This design was run with a modified .lib file in place of the original IHP SG13G2 PDK's. Gate delays, capacitances and power were changed (see the excerpt below), so these are not the results of the original IHP SG13G2. The PDK's .lef, .gds and wire RC files are unchanged.

<file path="src/rtl/render_pkg.sv">
// Shared types and default geometry for the glyph, square and text-layout renderers.
package render_pkg;

    localparam int unsigned DEF_CHAR_W  = 7;
    localparam int unsigned DEF_FONT_W  = 5;
    localparam int unsigned DEF_FONT_H  = 7;
    localparam int unsigned DEF_X_W     = 9;
    localparam int unsigned DEF_Y_W     = 8;
    localparam int unsigned DEF_SCALE_W = 4;

    typedef enum logic [2:0] {
        IDLE,
        FETCH,
        WAIT,
        EMIT,
        DONE
    } state_t;

    // Address width for a table of 'value' entries; never less than one bit.
    function automatic int unsigned clog2(input int unsigned value);
        int unsigned width;
        width = 1;
        while ((64'd1 << width) < 64'(value)) begin
            width++;
        end
        return width;
    endfunction

endpackage

</file>
<file path="src/rtl/scale_counter.sv">
// Modulo-S counter: counts 0..last, flags the final count so callers can cascade.
module scale_counter #(
    parameter int unsigned W = 4
) (
    input  logic         clock,
    input  logic         resetn,
    input  logic         clear,
    input  logic         advance,
    input  logic [W-1:0] last,
    output logic         wrap_c
);

    logic [W-1:0] count;

    assign wrap_c = (count == last);

    // Restart on clear, otherwise step and fold back to zero after 'last'.
    always_ff @(posedge clock or negedge resetn) begin
        if (!resetn) begin
            count <= '0;
        end else if (clear) begin
            count <= '0;
        end else if (advance) begin
            count <= wrap_c ? '0 : count + W'(1);
        end
    end

endmodule

</file>
<file path="src/rtl/glyph_renderer.sv">
// Rasterises one scaled glyph from an external font ROM onto a valid/ready pixel stream.
module glyph_renderer
    import render_pkg::*;
#(
    parameter int unsigned CHAR_W  = DEF_CHAR_W,
    parameter int unsigned FONT_W  = DEF_FONT_W,
    parameter int unsigned FONT_H  = DEF_FONT_H,
    parameter int unsigned X_W     = DEF_X_W,
    parameter int unsigned Y_W     = DEF_Y_W,
    parameter int unsigned SCALE_W = DEF_SCALE_W
) (
    input  logic                      clock,
    input  logic                      resetn,
    input  logic                      start,
    input  logic [CHAR_W-1:0]         char,
    input  logic [X_W-1:0]            origin_x,
    input  logic [Y_W-1:0]            origin_y,
    input  logic [SCALE_W-1:0]        scale,
    input  logic                      opaque,
    output logic                      rom_en,
    output logic [CHAR_W-1:0]         rom_char,
    output logic [clog2(FONT_H)-1:0]  rom_row,
    input  logic [FONT_W-1:0]         rom_bits,
    output logic                      out_valid,
    input  logic                      out_ready,
    output logic [X_W-1:0]            out_x,
    output logic [Y_W-1:0]            out_y,
    output logic                      out_fg,
    output logic                      busy,
    output logic                      done
);

    localparam int unsigned COL_W = clog2(FONT_W);
    localparam int unsigned ROW_W = clog2(FONT_H);
    localparam int unsigned XP_W  = X_W + 1;
    localparam int unsigned YP_W  = Y_W + 1;
    localparam logic [COL_W-1:0] COL_LAST = COL_W'(FONT_W - 1);
    localparam logic [ROW_W-1:0] ROW_LAST = ROW_W'(FONT_H - 1);

    state_t state_q, state_d;

    logic [CHAR_W-1:0]  char_q;
    logic [X_W-1:0]     ox_q;
    logic [SCALE_W-1:0] s_last_q;
    logic               opaque_q;
    logic [FONT_W-1:0]  row_q, row_d;
    logic [COL_W-1:0]   c_q, c_d;
    logic [ROW_W-1:0]   r_q, r_d;
    logic [XP_W-1:0]    x_q, x_d;
    logic [YP_W-1:0]    y_q, y_d;
    logic [FONT_W-1:0]  cand_bits;

    logic accept, step, row_end, sx_wrap, sy_wrap, col_last, row_last, fg_d;
    logic rom_en_d, out_valid_d, out_fg_d, busy_d, done_d;

    assign rom_char = char_q;
    assign rom_row  = r_q;
    assign out_x    = x_q[X_W-1:0];
    assign out_y    = y_q[Y_W-1:0];
    assign col_last = (c_q == COL_LAST);
    assign row_last = (r_q == ROW_LAST);

    // Sub-column advances on every consumed candidate; sub-row at the end of each scan line.
    scale_counter #(.W(SCALE_W)) u_sx (
        .clock   (clock),
        .resetn  (resetn),
        .clear   (accept),
        .advance (step),
        .last    (s_last_q),
        .wrap_c  (sx_wrap)
    );

    scale_counter #(.W(SCALE_W)) u_sy (
        .clock   (clock),
        .resetn  (resetn),
        .clear   (accept),
        .advance (row_end),
        .last    (s_last_q),
        .wrap_c  (sy_wrap)
    );

    // State register.
    always_ff @(posedge clock or negedge resetn) begin
        if (!resetn) begin
            state_q <= IDLE;
        end else begin
            state_q <= state_d;
        end
    end

    // Next state, scan position and next registered outputs for the upcoming candidate pixel.
    always_comb begin
        state_d   = state_q;
        accept    = 1'b0;
        step      = 1'b0;
        row_end   = 1'b0;
        row_d     = row_q;
        c_d       = c_q;
        r_d       = r_q;
        x_d       = x_q;
        y_d       = y_q;
        cand_bits = row_q;

        case (state_q)
            IDLE: begin
                if (start) begin
                    accept  = 1'b1;
                    state_d = FETCH;
                    c_d     = '0;
                    r_d     = '0;
                    x_d     = {1'b0, origin_x};
                    y_d     = {1'b0, origin_y};
                end
            end
            FETCH: state_d = WAIT;
            WAIT: begin
                // Row data arrives now; the first candidate is built straight from it.
                row_d     = rom_bits;
                cand_bits = rom_bits;
                state_d   = EMIT;
            end
            EMIT: begin
                step = !out_valid || out_ready;
                if (step) begin
                    if (sx_wrap && col_last) begin
                        row_end = 1'b1;
                        c_d     = '0;
                        x_d     = {1'b0, ox_q};
                        y_d     = y_q + YP_W'(1);
                        if (sy_wrap) begin
                            if (row_last) begin
                                state_d = DONE;
                            end else begin
                                state_d = FETCH;
                                r_d     = r_q + ROW_W'(1);
                            end
                        end
                    end else begin
                        if (sx_wrap) begin
                            c_d = c_q + COL_W'(1);
                        end
                        x_d = x_q + XP_W'(1);
                    end
                end
            end
            DONE: state_d = IDLE;
            default: state_d = IDLE;
        endcase

        fg_d        = cand_bits[COL_LAST - c_d];
        out_fg_d    = (state_d == EMIT) && fg_d;
        out_valid_d = (state_d == EMIT) && (fg_d || opaque_q) && !x_d[X_W] && !y_d[Y_W];
        rom_en_d    = (state_d == FETCH);
        busy_d      = (state_d == FETCH) || (state_d == WAIT) || (state_d == EMIT);
        done_d      = (state_d == DONE);
    end

    // Latched request, scan position and registered outputs.
    always_ff @(posedge clock or negedge resetn) begin
        if (!resetn) begin
            char_q    <= '0;
            ox_q      <= '0;
            s_last_q  <= '0;
            opaque_q  <= 1'b0;
            row_q     <= '0;
            c_q       <= '0;
            r_q       <= '0;
            x_q       <= '0;
            y_q       <= '0;
            rom_en    <= 1'b0;
            out_valid <= 1'b0;
            out_fg    <= 1'b0;
            busy      <= 1'b0;
            done      <= 1'b0;
        end else begin
            if (accept) begin
                char_q   <= char;
                ox_q     <= origin_x;
                s_last_q <= (scale == '0) ? '0 : scale - SCALE_W'(1);
                opaque_q <= opaque;
            end
            row_q     <= row_d;
            c_q       <= c_d;
            r_q       <= r_d;
            x_q       <= x_d;
            y_q       <= y_d;
            rom_en    <= rom_en_d;
            out_valid <= out_valid_d;
            out_fg    <= out_fg_d;
            busy      <= busy_d;
            done      <= done_d;
        end
    end

endmodule

</file>
<file path="config.mk">
export PLATFORM = ihp-sg13g2
export DESIGN_NAME = glyph_renderer
export DESIGN_NICKNAME = d
export VERILOG_FILES = /design/src/rtl/render_pkg.sv /design/src/rtl/scale_counter.sv /design/src/rtl/glyph_renderer.sv
export SDC_FILE = /design/constraint.sdc
export NUM_CORES = 1
export LEC_CHECK = 0
export BUFFER_PORTS_ARGS = -buffer_cell sg13g2_buf_2
export CAP_MARGIN = 20
export CORE_UTILIZATION = 60
export CTS_BUF_LIST = sg13g2_buf_4
export DETAILED_ROUTE_END_ITERATION = 8
export GPL_TIMING_DRIVEN = 0
export LIB_FILES = /design/modified/sg13g2_stdcell_typ_1p20V_25C.lib
export PLACE_DENSITY_LB_ADDON = 0.05
export RECOVER_POWER = 50
export REMOVE_ABC_BUFFERS = 1
export SYNTH_ARGS = -nofsm -noshare
export SYNTH_HDL_FRONTEND = slang
export SYNTH_SLANG_ARGS = --single-unit
</file>
<file path="constraint.sdc">
create_clock -name clock -period 3.9 [get_ports clock]
set_clock_uncertainty 0.1 [all_clocks]
set_input_delay 0 -clock clock [delete_from_list [all_inputs] [get_ports clock]]
set_output_delay 0 -clock clock [all_outputs]
set_load 0.01 [all_outputs]
</file>
<file path="ihp-sg13g2_excerpts/config.mk">
# Some lines of ihp-sg13g2/config.mk
# The design's config.mk overrides what is set with ?=.
export DONT_USE_CELLS += \
sg13g2_lgcp_1 \
sg13g2_sighold \
sg13g2_slgcp_1 \
sg13g2_dfrbp_2
export IO_PLACER_V ?= Metal2
export IO_PLACER_H ?= Metal3
export CORE_MARGIN ?= 17.5
export PLACE_DENSITY ?= 0.65
export MIN_ROUTING_LAYER    ?= Metal2
export MAX_ROUTING_LAYER    ?= Metal5
</file>
<file path="ihp-sg13g2_excerpts/tech.lef">
# Some lines of ihp-sg13g2/lef/sg13g2_tech.lef
LAYER Metal1
  TYPE ROUTING ;
  DIRECTION HORIZONTAL ;
  PITCH 0.42 ;
  WIDTH 0.16 ;
END Metal1
LAYER Metal2
  TYPE ROUTING ;
  DIRECTION VERTICAL ;
  PITCH 0.48 ;
  WIDTH 0.20 ;
END Metal2
LAYER Metal3
  TYPE ROUTING ;
  DIRECTION HORIZONTAL ;
  PITCH 0.42 ;
  WIDTH 0.20 ;
END Metal3
LAYER Metal4
  TYPE ROUTING ;
  DIRECTION VERTICAL ;
  PITCH 0.48 ;
  WIDTH 0.20 ;
END Metal4
LAYER Metal5
  TYPE ROUTING ;
  DIRECTION HORIZONTAL ;
  PITCH 0.42 ;
  WIDTH 0.20 ;
END Metal5
# Some lines of ihp-sg13g2/lef/sg13g2_stdcell.lef
SITE CoreSite
  CLASS CORE ;
  SIZE 0.48 BY 3.78 ;
END CoreSite
</file>
<file path="ihp-sg13g2_excerpts/setRC.tcl">
# Some lines of ihp-sg13g2/setRC.tcl
# Resistance in kohm and capacitance in pF, per um of wire. Final timing uses extracted values instead.
set_layer_rc -layer Metal2 -resistance 2.53519E-03 -capacitance 1.69121E-04
set_layer_rc -layer Metal3 -resistance 1.54329E-03 -capacitance 1.82832E-04
set_layer_rc -layer Metal4 -resistance 6.31424E-04 -capacitance 1.66454E-04
set_layer_rc -layer Metal5 -resistance 6.84051E-04 -capacitance 8.57431E-05
set_wire_rc -signal -resistance 2.07259E-03 -capacitance 1.73072E-04
set_wire_rc -clock -resistance 2.48603E-03 -capacitance 1.44812E-04
</file>
<file path="ihp-sg13g2_excerpts/modified/cells.lib">
/* Modified .lib (not the original IHP SG13G2 values) */
/* An excerpt, not the whole library; the values are the modified ones that the flow read. Cells:
   for some kinds of gate, the type with the most instances after synthesis of run 1. Some cells of
   the worst setup path after synthesis of run 1 are included. Delay tables are given for some arcs
   of that path, cut to the rows and columns near its slews and loads. Where several tables fit an
   arc's edges, the slowest sets its delay; tables that set no delay on this path are left out.
   Further tables are examples, with their first few index points only. Other cells, attributes and
   tables are omitted. */
/* /design/modified/sg13g2_stdcell_typ_1p20V_25C.lib (modified) */
library (sg13g2_stdcell_typ_1p20V_25C) {
  delay_model : table_lookup;
  capacitive_load_unit (1,pf);
  leakage_power_unit : "1pW";
  time_unit : "1ns";
  voltage_unit : "1V";
  nom_voltage : 1.2;
  power_lut_template (POWER_7x7ds1) {
    variable_1 : input_transition_time;
    variable_2 : total_output_net_capacitance;
  }
  lu_table_template (TIMING_DELAY_7x7ds1) {
    variable_1 : input_net_transition;
    variable_2 : total_output_net_capacitance;
  }
  power_lut_template (passive_POWER_7x1ds1) {
    variable_1 : input_transition_time;
  }
  cell (sg13g2_a21oi_1) {
    area : 9.072;
    cell_leakage_power : 103.029;
    pin (Y) {
      direction : "output";
      function : "!((A1*A2)+B1)";
    }
    pin (A1) {
      direction : "input";
      capacitance : 0.00280295;
    }
    pin (A2) {
      direction : "input";
      capacitance : 0.00283603;
    }
    pin (B1) {
      direction : "input";
      capacitance : 0.00267681;
    }
  }
  cell (sg13g2_a221oi_1) {
    area : 14.5152;
    pin (Y) {
      direction : "output";
      function : "!((A1*A2)+(B1*B2)+C1)";
      timing () {
        related_pin : "B2";
        timing_sense : negative_unate;
        timing_type : combinational;
        when : "(A1 * !A2 * B1 * !C1)";
        cell_rise (TIMING_DELAY_7x7ds1) {
          index_1 ("0.0186, 0.0966, 0.174");
          index_2 ("0.001, 0.0234");
          values ( \
            "0.113776, 0.325314", \
            "0.144443, 0.357845", \
            "0.166938, 0.386201" \
          );
        }
      }
    }
    pin (A1) {
      direction : "input";
      capacitance : 0.00275889;
    }
    pin (A2) {
      direction : "input";
      capacitance : 0.0027923;
    }
    pin (B1) {
      direction : "input";
      capacitance : 0.00271981;
    }
    pin (B2) {
      direction : "input";
      capacitance : 0.00280915;
    }
    pin (C1) {
      direction : "input";
      capacitance : 0.00265599;
    }
  }
  cell (sg13g2_and2_1) {
    area : 9.072;
    cell_leakage_power : 166.508;
    pin (X) {
      direction : "output";
      function : "(A*B)";
      timing () {
        related_pin : "A";
        timing_sense : positive_unate;
        timing_type : combinational;
        cell_rise (TIMING_DELAY_7x7ds1) {
          index_1 ("0.0186, 0.0966, 0.174");
          index_2 ("0.001, 0.0234");
          values ( \
            "0.0503861, 0.102662", \
            "0.0748503, 0.127866", \
            "0.0909044, 0.144548" \
          );
        }
      }
    }
    pin (A) {
      direction : "input";
      capacitance : 0.00244086;
    }
    pin (B) {
      direction : "input";
      capacitance : 0.00243468;
    }
  }
  cell (sg13g2_buf_1) {
    area : 7.2576;
    cell_leakage_power : 82.7377;
    pin (X) {
      direction : "output";
      function : "A";
      timing () {
        related_pin : "A";
        timing_sense : positive_unate;
        timing_type : combinational;
        cell_rise (TIMING_DELAY_7x7ds1) {
          index_1 ("0.0186, 0.0966, 0.174");
          index_2 ("0.001, 0.0234, 0.039");
          values ( \
            "0.0521859, 0.121081, 0.166836", \
            "0.087123, 0.156689, 0.202519", \
            "0.108977, 0.179318, 0.22506" \
          );
        }
      }
    }
    pin (A) {
      direction : "input";
      capacitance : 0.00210495;
    }
  }
  cell (sg13g2_dfrbpq_1) {
    area : 48.9888;
    cell_leakage_power : 500.306;
    pin (Q) {
      direction : "output";
      function : "IQ";
      timing () {
        related_pin : "CLK";
        timing_sense : non_unate;
        timing_type : rising_edge;
        cell_rise (TIMING_DELAY_7x7ds1) {
          index_1 ("0.0186, 0.0966");
          index_2 ("0.001, 0.0234");
          values ( \
            "0.137555, 0.194969", \
            "0.170617, 0.228538" \
          );
        }
      }
    }
    pin (CLK) {
      direction : "input";
      capacitance : 0.0026312;
      internal_power () {
        rise_power (passive_POWER_7x1ds1) {
          index_1 ("0.0186, 0.0966");
          values ( \
            "0.0109363, 0.0105539" \
          );
        }
      }
    }
    pin (D) {
      direction : "input";
      capacitance : 0.00134864;
    }
    pin (RESET_B) {
      direction : "input";
      capacitance : 0.00483233;
    }
    ff (IQ,IQN) {
      clear : "RESET_B'";
      clocked_on : "CLK";
      next_state : "D";
    }
  }
  cell (sg13g2_inv_1) {
    area : 5.4432;
    cell_leakage_power : 46.6224;
    pin (Y) {
      direction : "output";
      function : "!(A)";
      timing () {
        related_pin : "A";
        timing_sense : negative_unate;
        timing_type : combinational;
        cell_rise (TIMING_DELAY_7x7ds1) {
          index_1 ("0.0186, 0.0966");
          index_2 ("0.001, 0.0234, 0.039");
          values ( \
            "0.0205647, 0.0848969, 0.128137", \
            "0.0398334, 0.127379, 0.172342" \
          );
        }
      }
    }
    pin (A) {
      direction : "input";
      capacitance : 0.00364166;
    }
  }
  cell (sg13g2_mux2_1) {
    area : 18.144;
    cell_leakage_power : 268.51;
    pin (X) {
      direction : "output";
      function : "(!S*A0)+(S*A1)";
      timing () {
        related_pin : "S";
        timing_sense : positive_unate;
        timing_type : combinational;
        when : "(!A0 * A1)";
        cell_fall (TIMING_DELAY_7x7ds1) {
          index_1 ("0.0186, 0.0966, 0.174");
          index_2 ("0.001, 0.0234, 0.039");
          values ( \
            "0.115807, 0.18629, 0.224899", \
            "0.14843, 0.219157, 0.258163", \
            "0.171936, 0.244102, 0.28333" \
          );
        }
      }
      internal_power () {
        related_pin : "S";
        rise_power (POWER_7x7ds1) {
          index_1 ("0.0186, 0.0966");
          index_2 ("0.001, 0.0234");
          values ( \
            "0.0116183, 0.0121054", \
            "0.0115014, 0.0119638" \
          );
        }
      }
    }
    pin (A0) {
      direction : "input";
      capacitance : 0.00280836;
    }
    pin (A1) {
      direction : "input";
      capacitance : 0.00291346;
    }
    pin (S) {
      direction : "input";
      capacitance : 0.00510081;
    }
  }
  cell (sg13g2_nand2_1) {
    area : 7.2576;
    cell_leakage_power : 73.121;
    pin (Y) {
      direction : "output";
      function : "!(A*B)";
    }
    pin (A) {
      direction : "input";
      capacitance : 0.00337654;
    }
    pin (B) {
      direction : "input";
      capacitance : 0.0034844;
    }
  }
  cell (sg13g2_nand4_1) {
    area : 10.8864;
    pin (Y) {
      direction : "output";
      function : "!(A*B*C*D)";
      timing () {
        related_pin : "B";
        timing_sense : negative_unate;
        timing_type : combinational;
        cell_fall (TIMING_DELAY_7x7ds1) {
          index_1 ("0.0186, 0.0966");
          index_2 ("0.001, 0.0234");
          values ( \
            "0.0484318, 0.169455", \
            "0.0660311, 0.191233" \
          );
        }
      }
    }
    pin (A) {
      direction : "input";
      capacitance : 0.00335911;
    }
    pin (B) {
      direction : "input";
      capacitance : 0.0035221;
    }
    pin (C) {
      direction : "input";
      capacitance : 0.00354401;
    }
    pin (D) {
      direction : "input";
      capacitance : 0.00350923;
    }
  }
  cell (sg13g2_nor2_1) {
    area : 7.2576;
    cell_leakage_power : 103.654;
    pin (Y) {
      direction : "output";
      function : "!(A+B)";
    }
    pin (A) {
      direction : "input";
      capacitance : 0.00270621;
    }
    pin (B) {
      direction : "input";
      capacitance : 0.00259796;
    }
  }
  cell (sg13g2_nor4_2) {
    area : 21.7728;
    pin (Y) {
      direction : "output";
      function : "!(A+B+C+D)";
      timing () {
        related_pin : "C";
        timing_sense : negative_unate;
        timing_type : combinational;
        cell_rise (TIMING_DELAY_7x7ds1) {
          index_1 ("0.0966, 0.174");
          index_2 ("0.001, 0.0468");
          values ( \
            "0.108255, 0.369071", \
            "0.123215, 0.391902" \
          );
        }
      }
    }
    pin (A) {
      direction : "input";
      capacitance : 0.0051254;
    }
    pin (B) {
      direction : "input";
      capacitance : 0.00508827;
    }
    pin (C) {
      direction : "input";
      capacitance : 0.00504813;
    }
    pin (D) {
      direction : "input";
      capacitance : 0.00492523;
    }
  }
  cell (sg13g2_o21ai_1) {
    area : 9.072;
    cell_leakage_power : 160.833;
    pin (Y) {
      direction : "output";
      function : "!((A1+A2)*B1)";
      timing () {
        related_pin : "A1";
        timing_sense : negative_unate;
        timing_type : combinational;
        cell_rise (TIMING_DELAY_7x7ds1) {
          index_1 ("0.0186, 0.0966, 0.174");
          index_2 ("0.001, 0.0234, 0.039");
          values ( \
            "0.0675099, 0.225863, 0.334294", \
            "0.0963018, 0.258592, 0.367309", \
            "0.115023, 0.286603, 0.395717" \
          );
        }
      }
      internal_power () {
        related_pin : "B1";
        rise_power (POWER_7x7ds1) {
          index_1 ("0.0186, 0.0966");
          index_2 ("0.001, 0.0234, 0.039");
          values ( \
            "0.00236481, 0.00308194, 0.00307129", \
            "0.00215065, 0.00275236, 0.00280677" \
          );
        }
      }
    }
    pin (A1) {
      direction : "input";
      capacitance : 0.00394471;
    }
    pin (A2) {
      direction : "input";
      capacitance : 0.0039085;
    }
    pin (B1) {
      direction : "input";
      capacitance : 0.00375527;
    }
  }
  cell (sg13g2_or2_1) {
    area : 9.072;
    cell_leakage_power : 119.491;
    pin (X) {
      direction : "output";
      function : "(A+B)";
      timing () {
        related_pin : "A";
        timing_sense : positive_unate;
        timing_type : combinational;
        cell_rise (TIMING_DELAY_7x7ds1) {
          index_1 ("0.0186, 0.0966, 0.174");
          index_2 ("0.001, 0.0234");
          values ( \
            "0.0377657, 0.0819685", \
            "0.0626654, 0.107219", \
            "0.078723, 0.123859" \
          );
        }
      }
    }
    pin (A) {
      direction : "input";
      capacitance : 0.00219719;
    }
    pin (B) {
      direction : "input";
      capacitance : 0.00204444;
    }
  }
  cell (sg13g2_xnor2_1) {
    area : 14.5152;
    cell_leakage_power : 128.546;
    pin (Y) {
      direction : "output";
      function : "!(A^B)";
      timing () {
        related_pin : "B";
        timing_sense : positive_unate;
        timing_type : combinational;
        when : "A";
        cell_rise (TIMING_DELAY_7x7ds1) {
          index_1 ("0.0186, 0.0966, 0.174");
          index_2 ("0.001, 0.0234");
          values ( \
            "0.0619454, 0.122755", \
            "0.0913012, 0.153482", \
            "0.110728, 0.173723" \
          );
        }
      }
    }
    pin (A) {
      direction : "input";
      capacitance : 0.00719589;
    }
    pin (B) {
      direction : "input";
      capacitance : 0.00651304;
    }
  }
}
</file>
# results with the modified .lib
=== The excerpt's cells in the synthesized netlist of run 1 ===
{| class="wikitable"
|+ Cells by type
! cell type !! count !! total area (sq um)
|-
| dfrbpq_1 || 66 || 3233.3
|-
| o21ai_1 || 33 || 299.4
|-
| nand2_1 || 31 || 225.0
|-
| nor2_1 || 30 || 217.7
|-
| buf_1 || 23 || 166.9
|-
| mux2_1 || 20 || 362.9
|-
| inv_1 || 20 || 108.9
|-
| a21oi_1 || 19 || 172.4
|-
| and2_1 || 11 || 99.8
|-
| a221oi_1 || 9 || 130.6
|-
| xnor2_1 || 6 || 87.1
|-
| nand4_1 || 3 || 32.7
|-
| or2_1 || 3 || 27.2
|-
| nor4_2 || 1 || 21.8
|-
| other types (19) || 94 || 1100.8
|-
| total || 369 || 6286.4
|}

=== Worst setup path after synthesis of run 1, arc by arc ===
No wires, ideal clock.

* Path type: flip-flop to flip-flop
* Launch clock arrival: 0.0000 ns

{| class="wikitable"
|+ Arcs
! cell type !! timing arc !! transitions !! input transition (ns) !! load capacitance (pF) !! cell delay (ns)
|-
| dfrbpq_1 || CLK to Q || rise to rise || 0.0000 || 0.0212 || 0.1812
|-
| xnor2_1 || B to Y || rise to rise || 0.0832 || 0.0061 || 0.1003
|-
| nand4_1 || B to Y || rise to fall || 0.0809 || 0.0165 || 0.1484
|-
| nor4_2 || C to Y || fall to rise || 0.1461 || 0.0080 || 0.1585
|-
| mux2_2 || S to X || rise to fall || 0.1313 || 0.0141 || 0.2412
|-
| mux2_1 || S to X || fall to fall || 0.0571 || 0.0028 || 0.1374
|-
| a221oi_1 || B2 to Y || fall to rise || 0.0374 || 0.0056 || 0.1642
|-
| a21oi_1 || A2 to Y || rise to fall || 0.1473 || 0.0014 || 0.0919
|}

* Data arrival time: 1.2232 ns
* Required time: 3.6878 ns
* Slack: 2.4646 ns

# results with the modified .lib
==> summary.md, run 1 <==
| Metric | Value |
|---|---|
| Crit path DAT | roughly 2.2 ns |
| Fin crit period | between 2 and 2.5 ns |
| DRC | 0 |
| Failing checks | fanout limit |
| Max VDD drop | between 2 and 3 mV |
| Cell Chain, Critical Path | xnor2_1, nand4_1, nor3_1, and2_1, buf_1, buf_1, nor2_2, a221oi_1, inv_1 |
| WL Metal2 | between 6000 and 7000 um |
| Area of the multi-input gates | roughly 2700 um2 |
| Num CTS Buffers | 17 |
| Yosys reg bits | 66 |
| Syn_area_per_cell | approximately 17 um2 |
| Pins Over Slew Limit | 0 |
| CP Depth | 9 |
| Post-Syn Area | approximately 6300 um2 |
| Seq/Total Area, Yosys | between 50% and 60% |
| Hold WS | approximately 0.16 ns |
| Detailed Place HPWL | between 8000 and 9000 um |
| Area grow syn2layout | 25.2% |
| Reg area | around 3200 um2 |
| Post-Route WL | 12300 um |
| CTS tree | built |
| Hold Vio Cnt, Final | 0 |
| Worst Max-Slew Pin Slew | roughly 0.64 ns |
| Post-CTS setup buffer count | 0 |
| Slowest-stage cell, CP | nor3_1 |
| Nets | roughly 530 |
| Largest net degree at the start of global routing | 17 |
| Most frequent CP cell | buf_1 |
| Post-synth cell types | 33 |
| Hold Path Depth | 2 |
| CP max stage delay | between 0.3 and 0.4 ns |
| Vias in the first global route | a little over 3000 |
| Layout cell share with drive strength beyond 1 | 15.2% |
| Final core occ | 78.7% |
| PnR worst setup slack | between 1.5 and 2 ns |
| Count of filler cells inserted in the layout | 426 |
| CP Capture Type | flop |
| Sink Count | 66 |
| Top Ports | 70 |
| GR Util All Layers | under 10% |
| Vias | slightly above 3000 |
| Total grt overflow | 0 |
| LEAKAGE | between 150 and 200 nW |
| WS Path Type | reg -> reg |
| Reg-to-reg slack, setup | 1.81 ns |
| YS warnings | 1 |
| Root buf cell | buf_4 |
| Antenna diode count | 0 |
| Gp weighted congestion | roughly 0.51 |
| Metal3 WL post-DR | 5050 um |
| DR WL/cell | around 24 um |
| Via-per-instance ratio | approximately 6.0 |
| CORE AREA | roughly 10000 um2 |
| Post-route setup TNS | 0 ns |
| DIE AREA | 18900 um2 |
| First-pass GRT wire length | slightly below 20000 um |
| Std cell rows | 26 |
| Most used DFF post-synth | dfrbpq_1 |
| Req. time, crit path | 4.00 ns |
| Commonest cells after routing, fill and taps aside | dfrbpq_1 (66), buf_1 (60), dlygate4sd3_1 (40), buf_2 (36), o21ai_1 (33) |
| Initial antenna violation count | 0 |
| Tap cells | 0 |
| Post-placement setup slack | 1.86 ns |
| FF-to-FF path depth | 9 |
| Die Wd | 137 um |
| Pwr Density | roughly 300 nW/um2 |
| Worst skew pair latency | roughly 0.30 ns |
| Gate count of the mapped netlist | around 370 |
| Initial Util | 62.9% |
| Crit path buf inv count | 3 |
| Outcome | finished with violations |
| Fin cells | 507 |
| Max-fanout violation count | 1 |
| Worst-path clk slew | around 0.05 ns |
| Cell count after placement | around 440 |
| Port bufs | slightly below 70 |
| Commonest non-fill, non-tap cell in the layout | dfrbpq_1 |
| Die Span Y | between 100 and 150 um |
| CP top delay family | simple AND/OR/NAND/NOR gates |
| Clock Path Buffers | 2 |
| Crit path launch type | flop |
| Rel. slew slack | 74.4% |
| Final period util | 53.7% |
| Finished Cell Area | 7870 um2 |
| Setup violations, final | 0 |
| Final ANT Viol Nets | 0 |
| DRT Pass-1 Iters | 4 |
| Hold WC Path Type | reg -> reg |
| CTS H-tree depth | 4 |
| CP max FO | 8 |
| Routed length on Metal4 | between 300 and 400 um |
| Post_cts resized | 0 |
| Tot Pwr | around 2.3 mW |
| Cell area after placement | around 6800 um2 |
| Initial drt markers | 246 |
| Achievable Freq | about 480 MHz |
| Max Cap Viol | 0 |
| RSZ-0062 raised after global routing | no |
worst reg2reg max path: cells and delay by family (launching register included):
kind	cells	stage delay [ns]
AOI/OAI and AO/OA	1	0.17
xor gates and xnor gates	1	0.12
buffers and inverters	3	0.50
DFF	1	0.22
and+or+nand+nor	4	0.88
per-layer routing:
metal | vias up | GRT usage, % | share of wire, %
Metal5 | - | 0 | 0
Metal3 | 57 | 13.2 | 41
Metal1 | 1581 | - | -
Metal2 | 1394 | 24.6 | 56
Metal4 | 0 | 0 | 2.5
registers in the layout, indices dropped and copies added, names as in the netlist:
register,count
x_q,10
ox_q,9
y_q,9
rom_char,7
row_q,5
s_last_q,4
u_sx.count,4
u_sy.count,4
c_q,3
rom_row,3
state_q,2
busy,1
done,1
opaque_q,1
out_fg,1
out_valid,1
rom_en,1
cells in the mapped netlist (all sizes together) (5+ instances only):
cell type / count / area, um2
xor2: 5 / 72.6
xnor2: 6 / 87.1
dfrbpq: 66 / 3230
and3: 5 / 63.5
a221oi: 9 / 131
buf: 29 / 276
nor3: 11 / 99.8
and2: 11 / 99.8
nor2: 34 / 261
a22oi: 14 / 152
nor2b: 14 / 127
inv: 20 / 109
nand3: 11 / 99.8
mux2: 25 / 463
o21ai: 33 / 299
a21oi: 19 / 172
nand2: 31 / 225
power by group:
part	internal (mW)	switching [mW]
Sequential	1.15	0.114
Clock	0.335	0.171
Combinational	0.305	0.266
cells by family after synthesis:
kind of cell	count (synthesis)	share of synthesized area, %
buffers and inverters	49	6.12
muxes	25	7.36
xor gates and xnor gates	11	2.54
DFF	66	51.4
AOI/OAI and AO/OA	78	12.6
and+or+nand+nor	140	19.9
timing repair:
action                                  4_1_cts  5_1_grt
endpoints found under the setup margin        0        0
hold buffers                                 40        0
endpoints found under the hold margin        51        0
worst paths after layout:
kind / from / to
max: s_last_q[1]$_DFFE_PN0P_ / y_q[0]$_DFFE_PN0P_
min: ox_q[2]$_DFFE_PN0P_ / ox_q[2]$_DFFE_PN0P_
max reg2reg: s_last_q[1]$_DFFE_PN0P_ / y_q[0]$_DFFE_PN0P_
min reg2reg: ox_q[2]$_DFFE_PN0P_ / ox_q[2]$_DFFE_PN0P_
max in group asynchronous: resetn / rom_char[0]$_DFFE_PN0P_
min in group asynchronous: resetn / row_q[3]$_DFF_PN0_
cell type report:
cell class                      count  area share (%)
Clock buffer                       31            5.72
Inverter                           20            1.38
Multi-Input combinational cell    254            33.9
Sequential cell                    66            41.1
Timing Repair Buffer              136            18.0
(Power assumes the default switching activity.)
==> run 2, diff against run 1 <==
--- a/config.mk
+++ b/config.mk
@@ -5,9 +5,10 @@
 export SDC_FILE = /design/constraint.sdc
 export NUM_CORES = 1
 export LEC_CHECK = 0
+export ABC_AREA = 1
 export BUFFER_PORTS_ARGS = -buffer_cell sg13g2_buf_2
 export CAP_MARGIN = 20
-export CORE_UTILIZATION = 60
+export CORE_UTILIZATION = 57
 export CTS_BUF_LIST = sg13g2_buf_4
 export DETAILED_ROUTE_END_ITERATION = 8
 export GPL_TIMING_DRIVEN = 0
==> constraint.sdc (replaced) <==
create_clock -name clock -period 2.2 [get_ports clock]
set_clock_uncertainty 0.1 [all_clocks]
set_input_delay 0 -clock clock [delete_from_list [all_inputs] [get_ports clock]]
set_output_delay 0 -clock clock [all_outputs]
set_load 0.01 [all_outputs]
# results with the modified .lib
==> run 2 against run 1 <==
Fmax grew 8.3%; power up 37%; non-clock buffer count fell by 4; via count rose by 2.5%; sequential cell count unchanged; synthesized cell count grew 19%; critical path depth is the same; critical endpoint is now s_last_q[1]$_DFFE_PN0P_; highest routed layer is now Metal5; die area is 5.1% higher; worst hold slack got worse by 0.0097 ns; the run still ends with fanout limit unresolved; largest power group unchanged; largest cell class unchanged.
==> summary.md, run 2 <==
| Metric | Value |
|---|---|
| Crit path DAT | 2.00 ns |
| Worst Max-Slew Pin Slew | about 0.27 ns |
| DIE AREA | slightly below 20000 um2 |
| Commonest cells after routing, fill and taps aside | nand2_1 (114), dfrbpq_1 (66), buf_1 (57), inv_1 (55), dlygate4sd3_1 (39) |
| Max reg flops | 10 |
| Internal | about 2.6 mW |
| Die Span Y | between 100 and 150 um |
| Top Ports | 70 |
| RSZ-0062 raised after global routing | no |
| DR WL/cell | 20.8 um |
| Initial drt markers | around 130 |
| Root buf cell | buf_4 |
| Hold Vio Cnt, Final | 0 |
| Top routing layer in use | Metal5 |
| Req. time, crit path | ~2.3 ns |
| FF-to-FF path depth | 9 |
| Final core occ | roughly three quarters |
| Clock share of power | between 20% and 30% |
| Cell Chain, Critical Path | nor2_1, and2_1, buf_1, buf_1, buf_1, buf_1, nand3_1, dlygate4sd3_1, o21ai_1 |
| Antenna diode count | 0 |
| Max Cap Viol | 0 |
| Most used DFF post-synth | dfrbpq_1 |
| Post-Syn Area | approximately 6400 um2 |
| Sink Count | 66 |
| Initial Util | just under 60% |
| Outcome | finished with violations |
| Fin crit period | approximately 1.9 ns |
| Tap cells | 0 |
| Most frequent cell after synthesis | nand2_1 |
| Syn_area_per_cell | 14.5 um2 |
| Std cell rows | 27 |
| Comb power frac | between 10% and 20% |
| CORE AREA | between 10000 and 15000 um2 |
| Port bufs | 69 |
| Failing checks | fanout limit |
| Via-per-instance ratio | between 5 and 6 |
| CP max FO | 8 |
| Rel. slew slack | 89.3% |
| Reg-to-Reg End | s_last_q[1]$_DFFE_PN0P_ |
| Synth area leaders | dfrbpq_1 (51%), nand2_1 (13%), inv_1 (4.7%) |
| Gp weighted congestion | approximately 0.47 |
| Routed length on Metal4 | between 300 and 400 um |
| WS Path Type | reg -> reg |
| Hold_sp | x_q[6]$_DFFE_PN0P_ |
| Total grt overflow | 0 |
| # hold bufs at CTS | 39 |
| CP max stage delay | around 0.41 ns |
| YS warnings | 1 |
| GR Util All Layers | under 10% |
| Yosys reg bits | 66 |
| Die Wd | approximately 140 um |
| Worst-path clk slew | 0.05 ns |
| First-pass GRT wire length | around 20000 um |
| Pins Over Slew Limit | 0 |
| Layout cell share with drive strength beyond 1 | between 15 and 20% |
| Switching pwr | about 640 uW |
| Metal3 WL post-DR | about 4800 um |
| Hold Crit Endpoint | x_q[6]$_DFFE_PN0P_ |
| Largest family of logic cells by synthesized area | simple AND/OR/NAND/NOR gates |
| Final period util | roughly 90% |
| Gate count of the mapped netlist | 440 |
| PnR worst setup slack | 0.267 ns |
| CTS H-tree depth | 4 |
| CP Capture Type | flop |
| Pwr Density | 401 nW/um2 |
| Most frequent cells after synthesis | nand2_1 (114), dfrbpq_1 (66), inv_1 (55) |
| LEAKAGE | about 170 nW |
| Share of the synthesized area in the top cell type | ~50% |
| Post_cts resized | 0 |
| Slowest-stage cell, CP | dlygate4sd3_1 |
| Net Sw Frac | 19.8% |
| Post-Route WL | around 12000 um |
| Num CTS Buffers | 17 |
| Post-synth cell types | 31 |
| Setup violations, final | 0 |
| XOR/XNOR Fraction of Synth Area | between 1.5 and 2% |
| Tot Pwr | 3.21 mW |
| Post-synthesis simple-gate area fraction | 31.9% |
| DRC | 0 |
| Crit path launch type | flop |
| WL Metal2 | around 6900 um |
| Final ANT Viol Nets | 0 |
| Complex-gate fraction of the synthesized area | about 5% |
| Post-synthesis mux area share | 1.99% |
| Max-fanout violation count | 1 |
| Hold WC Path Type | reg -> reg |
| Flop pwr share | a little under three fifths |
| Clock Path Buffers | 2 |
| Largest Register | x_q |
| Nets | roughly 600 |
| Most frequent CP cell | buf_1 |
| DRT Pass-1 Iters | 4 |
| Max VDD drop | slightly above 8 mV |
| Post-route setup TNS | 0 ns |
| CTS tree | built |
| Hold WS | between 0.15 and 0.2 ns |
| Cell taking the most area after synthesis | dfrbpq_1 |
| Commonest non-fill, non-tap cell in the layout | nand2_1 |
| Seq/Total Area, Yosys | 50.6% |
| Post-placement setup slack | 0.615 ns |
| Hold Path Depth | 2 |
| Achievable Freq | 517 MHz |
| Area grow syn2layout | 25.3% |
| Largest net degree at the start of global routing | 17 |
| Detailed Place HPWL | just under 9000 um |
| Initial antenna violation count | 0 |
| Biggest regs | x_q x10, ox_q x9, y_q x9 |
| Vias | slightly above 3000 |
| Worst r2r src | done$_DFF_PN0_ |
| Reg-to-reg slack, setup | around 0.27 ns |
| Vias in the first global route | between 3000 and 4000 |
| Post-CTS setup buffer count | 0 |
| Worst skew pair latency | ~0.29 ns |
[run 2: cell count changes after synthesis, sizes merged, moves of 9 or more]
cell / previous run / this run
a221oi: 9 / 0
nand3: 11 / 33
a21oi: 19 / 8
mux2: 25 / 7
nand2: 31 / 126
nor2: 34 / 24
a22oi: 14 / 2
nand2b: 4 / 24
nor2b: 14 / 5
o21ai: 33 / 20
inv: 20 / 61
[run 2: metrics by stage]
stage / instances / instance area [um2]
6_report: 577 / 8000
5_1_grt: 577 / 8000
4_1_cts: 577 / 8060
3_5_place_dp: 507 / 6970
3_3_place_gp: 483 / 6800
2_1_floorplan: 414 / 6170
[run 2: final cells by class]
class | instances | area [um2]
sequential | 66 | 3230
inverter | 61 | 347
timing repair buffer | 132 | 1380
fill | 497 | 2730
clock buffer | 31 | 450
multi-input combinational | 287 | 2590
[run 2: critical path, delay by kind of cell, from the launching register on]
kind            cells  cell delay [ns]
compound gates      1             0.06
buf+inv             5             1.21
flops               1             0.18
simple gates        3             0.25
[run 2: worst max path at each step]
| stage | startpoint | to | slack, ns | depth (start not counted) |
|---|---|---|---|---|
| after floorplan | done$_DFF_PN0_ | u_sx.count[3]$_DFFE_PN0P_ | 0.67 | 6 |
| after global placement | state_q[0]$_DFF_PN0_ | u_sx.count[2]$_DFFE_PN0P_ | 0.19 | 7 |
| after detailed placement | done$_DFF_PN0_ | rom_char[3]$_DFFE_PN0P_ | 0.61 | 7 |
| after CTS | done$_DFF_PN0_ | s_last_q[0]$_DFFE_PN0P_ | 0.29 | 9 |
| after global routing | done$_DFF_PN0_ | s_last_q[0]$_DFFE_PN0P_ | 0.13 | 9 |
| final | done$_DFF_PN0_ | s_last_q[1]$_DFFE_PN0P_ | 0.27 | 9 |
[run 2: layer usage]
| metal | vias up | GRT usage, % |
|---|---|---|
| Metal1 | 1682 | - |
| Metal2 | 1363 | 23.3 |
| Metal3 | 60 | 12.7 |
| Metal4 | 2 | 0.0470 |
| Metal5 | - | 0 |
[run 2: power groups by stage]
| stage | clock network (mW) | logic, mW | registers [mW] |
|---|---|---|---|
| after CTS | 0.904 | 0.506 | 1.84 |
| after detailed placement | 0 | 0.458 | 1.86 |
| after global routing | 0.955 | 0.544 | 1.85 |
| final | 0.888 | 0.486 | 1.84 |
| after global placement | 0 | 0.440 | 1.85 |
| after floorplan | 0 | 0.282 | 1.86 |
[run 2: cell families after synthesis]
logic type	Yosys count
AOI/OAI and AO/OA	32
xor gates and xnor gates	8
and+or+nand+nor	240
buffers and inverters	87
DFF	66
muxes	7
==> run 3, diff against run 2 <==
--- a/config.mk
+++ b/config.mk
@@ -8,6 +8,7 @@
 export ABC_AREA = 1
 export BUFFER_PORTS_ARGS = -buffer_cell sg13g2_buf_2
 export CAP_MARGIN = 20
+export CORE_ASPECT_RATIO = 1.2
 export CORE_UTILIZATION = 57
 export CTS_BUF_LIST = sg13g2_buf_4
 export DETAILED_ROUTE_END_ITERATION = 8
# results with the modified .lib
==> run 3 against run 2 <==
The run still ends with fanout limit unresolved; die area increased by 0.16%; critical path type unchanged; power rose by 0.22%; largest cell class unchanged; sequential power is essentially flat.
==> summary.md, run 3 (same netlist as run 2, synthesis figures left out) <==
| Metric | Value |
|---|---|
| Worst r2r src | done$_DFF_PN0_ |
| Largest Register | x_q |
| Hold WS | between 0.01 and 0.015 ns |
| CP max FO | 8 |
| Detailed Place HPWL | 8800 um |
| Hold WC Path Type | in -> reg |
| Post-route setup TNS | 0 ns |
| Pwr Density | ~400 nW/um2 |
| PnR worst setup slack | a little under 0.4 ns |
| Req. time, crit path | 2.29 ns |
| Failing checks | fanout limit |
| Setup violations, final | 0 |
| Layout cell share with drive strength beyond 1 | between 10% and 20% |
| Metal3 Usage GRT | about an eighth |
| Clock Path Buffers | 2 |
| Reg-to-Reg End | s_last_q[2]$_DFFE_PN0P_ |
| Via-per-instance ratio | 5.38 |
| Outcome | finished with violations |
| Nets | roughly 600 |
| Post-placement setup slack | ~0.54 ns |
| Post-Route WL | approximately 12000 um |
| FF-to-FF path depth | 8 |
| CORE AREA | around 11000 um2 |
| Slowest-stage cell, CP | dlygate4sd3_1 |
| Commonest cells after routing, fill and taps aside | nand2_1 (114), dfrbpq_1 (66), buf_1 (58), inv_1 (55), dlygate4sd3_1 (39) |
| Total grt overflow | 0 |
| Reg-to-reg slack, setup | between 0.3 and 0.4 ns |
| Fin crit period | 1.81 ns |
| GR Util All Layers | under 10% |
| Tot Pwr | between 3 and 4 mW |
| Rel. slew slack | roughly nine tenths |
| Gp weighted congestion | about 0.48 |
| Final period util | ~82% |
| Initial antenna violation count | 0 |
| Count of filler cells inserted in the layout | 517 |
| Hold_sp | out_ready |
| Grt peak-use layer | Metal2 |
| CP top delay family | buffers and inverters |
| DIE AREA | just under 20000 um2 |
| Cell Chain, Critical Path | nor2_1, and2_1, buf_1, buf_1, nand3_1, dlygate4sd3_1, nand2_1, dlygate4sd3_1 |
| Hold Path Depth | 7 |
| Finished Cell Area | approximately 8000 um2 |
| Vias | slightly above 3000 |
| First-pass GRT wire length | around 19000 um |
| Commonest non-fill, non-tap cell in the layout | nand2_1 |
| CP max stage delay | 0.41 ns |
| CP Capture Type | flop |
| Worst Max-Slew Pin Slew | about 0.25 ns |
| Metal4 Use GR | less than 1% |
| Sink Count | 66 |
| Die Span Y | between 150 and 200 um |
| Max VDD drop | 8.31 mV |
| Hold Vio Cnt, Final | 0 |
| Tap cells | 0 |
| Pins Over Slew Limit | 0 |
| RSZ-0062 raised after global routing | no |
| Biggest regs | x_q x10, ox_q x9, y_q x9 |
| Top Ports | 70 |
| Antenna diode count | 0 |
| WS Path Type | reg -> reg |
| Initial Util | approximately three fifths |
| Max reg flops | 10 |
| Max-fanout violation count | 1 |
| Std cell rows | 30 |
| Max Cap Viol | 0 |
| Largest net degree at the start of global routing | 17 |
| LEAKAGE | ~170 nW |
| Num CTS Buffers | 17 |
| Hold Crit Endpoint | x_q[9]$_DFF_PN0_ |
| Crit path buf inv count | 4 |
| Worst-path clk slew | approximately 0.040 ns |
| CTS tree | built |
| Area grow syn2layout | 25.4% |
| DRC | 0 |
| DRT Pass-1 Iters | 4 |
| Root buf cell | buf_4 |
| Port bufs | slightly below 70 |
| Crit path DAT | 1.90 ns |
| Final ANT Viol Nets | 0 |
| Worst skew pair latency | around 0.29 ns |
| DR WL/cell | roughly 21 um |
| Achievable Freq | around 550 MHz |
| Crit path launch type | flop |
| Cell area after placement | between 6000 and 7000 um2 |
| Metal2 global-route usage | between 20% and 30% |
| Vias in the first global route | 3114 |
| CTS H-tree depth | 4 |
| Die Wd | approximately 130 um |
| Initial drt markers | roughly 170 |
==> run 3: worst max-delay path by stage <==
stage / start / endpoint / cells past startpoint
global route: done$_DFF_PN0_ / s_last_q[2]$_DFFE_PN0P_ / 8
CTS: done$_DFF_PN0_ / s_last_q[2]$_DFFE_PN0P_ / 8
finish: done$_DFF_PN0_ / s_last_q[2]$_DFFE_PN0P_ / 8
global placement: state_q[0]$_DFF_PN0_ / u_sx.count[3]$_DFFE_PN0P_ / 7
detailed placement: s_last_q[2]$_DFFE_PN0P_ / y_q[6]$_DFFE_PN0P_ / 13
floorplan: done$_DFF_PN0_ / u_sx.count[3]$_DFFE_PN0P_ / 6
==> run 3: power breakdown <==
part | internal, mW | switching, mW
registers | 1.75 | 0.0886
clock network | 0.594 | 0.297
logic | 0.230 | 0.259
==> run 3: area by class of cell <==
class	instances	area [um2]	share of cell area, %
Sequential cell	66	3230	40.4
Multi-Input combinational cell	287	2590	32.4
Clock buffer	31	450	5.62
Timing Repair Buffer	133	1380	17.3
Inverter	61	347	4.33
==> run 3: per-layer routing <==
| layer | up-vias | wire length (um) |
|---|---|---|
| Metal1 | 1679 | - |
| Metal2 | 1369 | 6950 |
| Metal3 | 61 | 4800 |
| Metal4 | 0 | 290 |
| Metal5 | - | 0 |
==> run 3: repair_timing <==
action                                 CTS  global route
resized for setup                        0             0
endpoints found under the hold margin   46             0
hold buffers                            39             0
setup buffers                            0             0
==> run 3: worst reg2reg max path, stage by stage, from the launching register on <==
cell	delay (ns)
dfrbpq_1	0.17
nor2_1	0.09
and2_1	0.10
buf_1	0.15
buf_1	0.22
nand3_1	0.07
dlygate4sd3_1	0.41
nand2_1	0.03
dlygate4sd3_1	0.37
==> run 3: metrics by stage <==
stage / util [%] / std cells
after detailed placement: 64.1 / 508
final: 73.5 / 578
after global placement: 62.5 / 483
after CTS: 74.1 / 578
after floorplan: - / 414
after global routing: 73.5 / 578
